[src/rtl/scope_capture_ctrl_pkg.sv]
// Shared encodings for the scope trigger/acquisition sequencer.
package scope_capture_ctrl_pkg;

    typedef enum logic [2:0] {
        ST_IDLE,
        ST_PRE,
        ST_ARMED,
        ST_POST,
        ST_HOLD
    } state_t;

    localparam logic [1:0] MODE_STOP   = 2'd0;
    localparam logic [1:0] MODE_SINGLE = 2'd1;
    localparam logic [1:0] MODE_NORMAL = 2'd2;
    localparam logic [1:0] MODE_AUTO   = 2'd3;

    // Modes that re-arm by themselves after each frame.
    function automatic logic is_continuous(input logic [1:0] mode);
        return (mode == MODE_NORMAL) || (mode == MODE_AUTO);
    endfunction

endpackage

[src/rtl/scope_trig_detect.sv]
// Level-crossing detector: compares each strobed sample against the previous one.
module scope_trig_detect
    import scope_capture_ctrl_pkg::*;
#(
    parameter int WIDTH = 12
) (
    input  logic             clk,
    input  logic             rst_n,
    input  logic             ce,
    input  logic             clr,
    input  logic [WIDTH-1:0] sample,
    input  logic [WIDTH-1:0] level,
    input  logic             edge_sel,
    output logic             hit
);

    logic [WIDTH-1:0] prev;
    logic             prev_valid;

    always_ff @(posedge clk) begin
        if (!rst_n) begin
            prev       <= '0;
            prev_valid <= 1'b0;
        end else begin
            if (ce) prev <= sample;
            // clr wins so the first sample after a restart has no predecessor
            if (clr)     prev_valid <= 1'b0;
            else if (ce) prev_valid <= 1'b1;
        end
    end

    always_comb begin
        hit = 1'b0;
        if (ce && prev_valid) begin
            if (edge_sel) hit = (prev > level) && (sample <= level);
            else          hit = (prev < level) && (sample >= level);
        end
    end

endmodule

[src/rtl/scope_capture_ctrl.sv]
// Oscilloscope capture sequencer: decimates the AD stream into a circular RAM,
// triggers on a level crossing and holds the frame until the display acks it.
module scope_capture_ctrl
    import scope_capture_ctrl_pkg::*;
#(
    parameter int          WIDTH    = 12,
    parameter int          AW       = 10,
    parameter int          PRE_TRIG = 256,
    parameter logic [19:0] AUTO_TO  = 20'd500_000
) (
    input  logic             ad_clk,
    input  logic             rst_n,
    input  logic [WIDTH-1:0] ad_data,
    input  logic [WIDTH-1:0] trig_level,
    input  logic             trig_edge,
    input  logic [1:0]       run_mode,
    input  logic             arm,
    input  logic [15:0]      decim,
    output logic             wr_en,
    output logic [AW-1:0]    wr_addr,
    output logic [WIDTH-1:0] wr_data,
    output logic             frame_valid,
    output logic [AW-1:0]    frame_start,
    output logic             frame_forced,
    input  logic             frame_ack,
    output logic             busy,
    output state_t           fsm_state
);

    localparam logic [AW-1:0] PRE_LEN   = AW'(PRE_TRIG);
    localparam logic [AW-1:0] PRE_LAST  = AW'(PRE_TRIG - 1);
    localparam logic [AW-1:0] POST_LAST = AW'((1 << AW) - PRE_TRIG - 1);
    localparam bit            POST_ONE  = (PRE_TRIG == (1 << AW) - 1);

    state_t          state, state_next;
    logic [15:0]     dcnt;
    logic [AW-1:0]   waddr, pre_cnt, post_cnt;
    logic [19:0]     to_cnt;
    logic            ce, active, stop, write, hit, timeout, trig_take, entering_pre;
    logic            fv_q;

    assign ce           = (dcnt == decim);
    assign active       = (state == ST_PRE) || (state == ST_ARMED) || (state == ST_POST);
    assign stop         = (run_mode == MODE_STOP);
    assign write        = ce && active && !stop;
    assign timeout      = ce && (run_mode == MODE_AUTO) && (to_cnt == AUTO_TO - 20'd1);
    assign trig_take    = (state == ST_ARMED) && !stop && (hit || timeout);
    assign entering_pre = (state_next == ST_PRE) && (state != ST_PRE);

    scope_trig_detect #(.WIDTH(WIDTH)) u_trig (
        .clk      (ad_clk),
        .rst_n    (rst_n),
        .ce       (ce),
        .clr      (entering_pre),
        .sample   (ad_data),
        .level    (trig_level),
        .edge_sel (trig_edge),
        .hit      (hit)
    );

    always_comb begin
        state_next = state;
        case (state)
            ST_IDLE:  if (is_continuous(run_mode) || (run_mode == MODE_SINGLE && arm))
                          state_next = ST_PRE;
            ST_PRE:   if (stop) state_next = ST_IDLE;
                      else if (ce && pre_cnt == PRE_LAST) state_next = ST_ARMED;
            ST_ARMED: if (stop) state_next = ST_IDLE;
                      else if (trig_take) state_next = POST_ONE ? ST_HOLD : ST_POST;
            ST_POST:  if (stop) state_next = ST_IDLE;
                      else if (ce && post_cnt == POST_LAST) state_next = ST_HOLD;
            ST_HOLD:  if (frame_ack)
                          state_next = is_continuous(run_mode) ? ST_PRE : ST_IDLE;
            default:  state_next = ST_IDLE;
        endcase
    end

    always_ff @(posedge ad_clk) begin
        if (!rst_n) begin
            state        <= ST_IDLE;
            dcnt         <= '0;
            waddr        <= '0;
            pre_cnt      <= '0;
            post_cnt     <= '0;
            to_cnt       <= '0;
            wr_en        <= 1'b0;
            wr_addr      <= '0;
            wr_data      <= '0;
            frame_start  <= '0;
            frame_forced <= 1'b0;
            fv_q         <= 1'b0;
        end else begin
            state <= state_next;
            dcnt  <= ce ? 16'd0 : dcnt + 16'd1;
            wr_en <= write;
            if (write) begin
                wr_addr <= waddr;
                wr_data <= ad_data;
                waddr   <= waddr + 1'b1;
            end
            if (state != ST_PRE) pre_cnt <= '0;
            else if (ce)         pre_cnt <= pre_cnt + 1'b1;
            // The trigger sample itself is post-sample #1, so POST starts at 1.
            if (state != ST_POST) post_cnt <= {{(AW-1){1'b0}}, 1'b1};
            else if (ce)          post_cnt <= post_cnt + 1'b1;
            if (state != ST_ARMED || run_mode != MODE_AUTO) to_cnt <= '0;
            else if (ce)                                    to_cnt <= to_cnt + 20'd1;
            if (trig_take) begin
                frame_start  <= waddr - PRE_LEN;
                frame_forced <= !hit;
            end
            // frame_valid/frame_ack: valid rises the cycle after the last write
            // lands and stays high until the cycle after a one-cycle ack.
            fv_q <= (state == ST_HOLD) && !frame_ack;
        end
    end

    assign frame_valid = fv_q;
    assign busy        = active;
    assign fsm_state   = state;

endmodule

[config.mk]
export PLATFORM = asap7
export DESIGN_NAME = scope_capture_ctrl
export DESIGN_NICKNAME = d
export VERILOG_FILES = /design/src/rtl/scope_capture_ctrl_pkg.sv /design/src/rtl/scope_trig_detect.sv /design/src/rtl/scope_capture_ctrl.sv
export SDC_FILE = /design/constraint.sdc
export NUM_CORES = 1
export LEC_CHECK = 0
export BUFFER_PORTS_ARGS = -buffer_cell BUFx2_ASAP7_75t_R
export CAP_MARGIN = 5
export CORE_MARGIN = 1
export CORE_UTILIZATION = 36
export CORNER = BC
export CTS_BUF_LIST = BUFx4_ASAP7_75t_R
export CTS_CLUSTER_DIAMETER = 50
export DETAILED_ROUTE_END_ITERATION = 8
export PLACE_DENSITY = 0.65
export SLEW_MARGIN = 20
export SYNTH_ARGS = -nofsm -noshare
export SYNTH_HDL_FRONTEND = slang
export SYNTH_SLANG_ARGS = --single-unit
[constraint.sdc]
# times in ps, capacitances in fF
create_clock -name ad_clk -period 320 [get_ports ad_clk]
set_clock_uncertainty 10 [all_clocks]
set_input_delay 32 -clock ad_clk [delete_from_list [all_inputs] [get_ports ad_clk]]
set_output_delay 32 -clock ad_clk [all_outputs]
set_load 2 [all_outputs]
==> parameters.txt <==
Parameter                              Value

Outcome
  Run status ... completed

Global routing
  Pin count of the biggest net entering global routing ... a little under 70
  First-pass GRT wire length ... between 2 and 3 mm
  GRT Total Usage ... 0.0642
  Via count of the first global-routing pass ... between 5,000 and 6,000
  Gr ovfl total ... 0

STA
  Ratio of final minimum period to clock period ... 0.961
  Count of final max-slew check failures ... 0
  Transition at the pin with the smallest max-transition slack ... between 100 and 150 ps
  Unrepaired setup endpoints after global routing ... no
  Timing-limited maximum frequency ... ~3300 MHz
  Number of setup violations in the final report ... 0
  Total Neg Setup Slack ... 0 ps
  Minimum period implied by the final worst setup slack ... 308 ps
  Hold Violations, Final ... 0
  Worst slew margin relative to its limit ... 0.592

Floorplanning
  Overall die width ... about 18 um
  Count of boundary I/O pins ... 86
  Die footprint ... roughly 300 sq um
  Starting density of the core ... 0.364
  Number of placement rows ... 57
  Area of the core region ... about 240 sq um
  Die Span Y ... between 15 and 20 um

Placement
  Dpl hpwl ... between 1 and 1.5 mm
  Number of port buffers ... 85
  Final estimated routing congestion in global placement ... between 0.5 and 0.6
  Placed instance area ... between 90 and 100 sq um

Routing
  Post-DR vias/cell ... 6.66
  Wl on M2 ... 703 um
  Total length of routed M4 wires ... 121 um
  Starting DRC count in detailed routing ... 133
  Average detailed-routed wire length per instance ... approximately 1.8 um
  Drc violations ... 0
  First-pass detailed-route iteration total ... 4
  Routed vias ... slightly below 6,000
  Aggregate routed wire length ... about 1.6 mm
  M3 Routed Length ... roughly 730 um
  Top layer in use ... M5
  Detail Route Antenna Nets ... 0

Synth
  Syn nets ... 695
  Syn Inst Count ... ~650
  Most instantiated library cell after synthesis ... DFFHQNx1_ASAP7_75t_R
  Post-synthesis register bit count ... between 100 and 150
  Post-synthesis area per instance ... 0.134 sq um
  Cell types occupying the most area after synthesis ... DFFHQNx1_ASAP7_75t_R (39%), XNOR2x2_ASAP7_75t_R (6.1%), NAND2x1_ASAP7_75t_R (5.6%), AND3x1_ASAP7_75t_R (5.4%), OA211x2_ASAP7_75t_R (5.2%)
  Top flip-flop cell by instance count after synthesis ... DFFHQNx1_ASAP7_75t_R
  Post-synth ARST share ... 0
  Number of distinct library cells after synthesis ... 38
  Cell taking the most area after synthesis ... DFFHQNx1_ASAP7_75t_R
  Area share of the largest cell type after synthesis ... 0.393
  Syn Std Cell Area ... roughly 87 sq um
  Synth cell count leaders ... DFFHQNx1_ASAP7_75t_R (117), INVx1_ASAP7_75t_R (71), NAND2x1_ASAP7_75t_R (56)
  Total of warnings raised by yosys ... 1
  Part of the Yosys area used for sequential elements ... 0.393

Critical path
  Stages on the worst setup path ... 9
  Critical path startpoint category ... register
  Worst Reg-to-Reg Cells ... 9
  Number of buffers and inverters on the critical path ... 2
  Largest fanout on the critical path ... 12
  Worst setup path class ... register to register
  Worst endpoint required time ... about 360 ps
  Data arrival at the endpoint of the critical path ... 351 ps
  Cell chain of the critical path ... XNOR2x1 -> OR4x1 -> OR5x1 -> BUFx3 -> NOR3x1 -> AND4x1 -> AO221x1 -> INVx2 -> AO21x1
  Kind of capture point of the worst setup path ... register
  Largest stage delay, worst path ... between 40 and 50 ps
  Kind of cell adding the most delay to the critical path ... simple AND/OR/NAND/NOR gates
  Critical Path Slowest Stage Cell ... DFFHQNx1_ASAP7_75t_R

Pwr
  Static leakage ... 65.2 nW
  Pwr per Cell Area ... approximately 10,000 mW/mm^2
  Max rail drop VDD ... about 3300 uV

Final layout
  Proportion of layout cells with a drive suffix above 1 ... 0.420
  Fin area ... 101 sq um
  Synth-to-Final Area Change ... 16.0%
  Nets ... 810
  Count of inserted antenna diode cells ... 0

Clock tree
  CTS tree ... built
  Clk sinks ... 117
  Skew-Pair Late Insertion Delay ... 56 ps
  Clock transition time at the flip-flop clock pins of the worst setup and hold paths ... ~19 ps
  Root Buffer ... BUFx4_ASAP7_75t_R
  H-tree depth reported by CTS ... 4
  Number of CTS-inserted buffers ... 17
  Maximum clock path buffer count ... 2

Min path
  Worst hold path type ... input pin to register
  Worst hold stages ... 3

Job
  Max cap viols ... 0
-- registers in the layout (all words and copies together), names as in the netlist, 3 cells and up --
register	cells
to_cnt	20
dcnt	16
u_trig.prev	12
wr_data	12
frame_start	10
post_cnt	10
pre_cnt	10
waddr	10
wr_addr	10
fsm_state	3
-- placed cells by master (no fill, tap or decap), drive strengths merged --
master   instances
BUF            139
DFFHQN         117
INV             84
NAND2           56
AND3            55
AND2            45
XNOR2           45
OA211           39
OR3             26
OR2             23
OR5             19
OAI21           19
XOR2            17
AO21            16
OR4             15
AND4            10
NOR2             8
AO22             5
OA21             5
AND5             5
AO221            4
OA22             4
NOR3             3
AOI21            3
OAI22            2
AOI22            2
MAJ              2
NAND3            1
OA221            1
AO32             1
AO211            1
AOI221           1
AOI211           1
OA31             1
CKINVDC          1
-- worst register-to-register path: cells and delay by family, from the launching register on --
family	cells	stage delay, ps
AND/OR/NAND/NOR	4	109
AO/OA/AOI/OAI	2	70
flip-flops	1	48
buffers and inverters	2	47
XOR/XNOR	1	21
-- logic make-up (layout without fill, tap and decap cells) --
family | count (synthesis) | after routing | share of synthesized area
AND/OR/NAND/NOR | 266 | 266 | 0.285
flip-flops | 117 | 117 | 0.393
AO/OA/AOI/OAI | 105 | 105 | 0.145
buffers and inverters | 96 | 224 | 0.0571
XOR/XNOR | 62 | 62 | 0.117
adder cells (fa/ha/maj) | 2 | 2 | 0.00302
-- path summary, 6_finish.rpt --
kind | from | endpoint | slack [ps]
hold / removal | ad_data[4] | u_trig.prev[4] | 3
hold reg to reg | to_cnt[8] | to_cnt[9] | 38
setup reg to reg | dcnt[11] | frame_start[4] | 12
setup / recovery | dcnt[11] | frame_start[4] | 12
-- metal layers --
layer,vias up,track usage
M1,2453,-
M2,3167,0.152
M3,250,0.120
M4,55,0.0241
M5,0,0.0193
M6,0,0
M7,-,0
-- report_power, final --
| part | internal [mW] | leakage (nW) | switching, mW | total (mW) |
|---|---|---|---|---|
| combinational | 0.0462 | 43.6 | 0.0415 | 0.0878 |
| clock | 0.162 | 2.33 | 0.249 | 0.411 |
| sequential | 0.550 | 19.3 | 0.00282 | 0.553 |
| total | 0.759 | 65.2 | 0.293 | 1.05 |
-- area by class of cell --
class / instances / area, sq um
multi-input cells: 435 / 47.7
repair buffers: 121 / 9.10
fillers: 1160 / 138
well taps: 114 / 3.32
flip-flops and latches: 117 / 34.1
clock inverters: 14 / 1.47
clock buffers: 18 / 1.84
inverters: 71 / 3.12
-- stage by stage --
step | util | worst slack (ps) | cells | hold slack, ps | total power, mW
global placement | 0.402 | 4.11 | 837 | 36.9 | 0.657
floorplan | - | 5.12 | 648 | 27.5 | 0.629
global route | 0.422 | 4.01 | 890 | 0.0833 | 1.08
finish | 0.422 | 12.4 | 890 | 2.68 | 1.05
detailed placement | 0.402 | 0.129 | 837 | 37.2 | 0.657
CTS | 0.422 | 1.58 | 888 | 0.116 | 1.06
-- what timing repair did --
item                                    4_1_cts  5_1_grt
endpoints found under the hold margin        29        4
endpoints found under the setup margin        0       10
gates resized for setup                       0        1
setup buffers                                 0        0
hold buffers                                 19        2
Note: power is estimated with default switching activity, not from simulation.
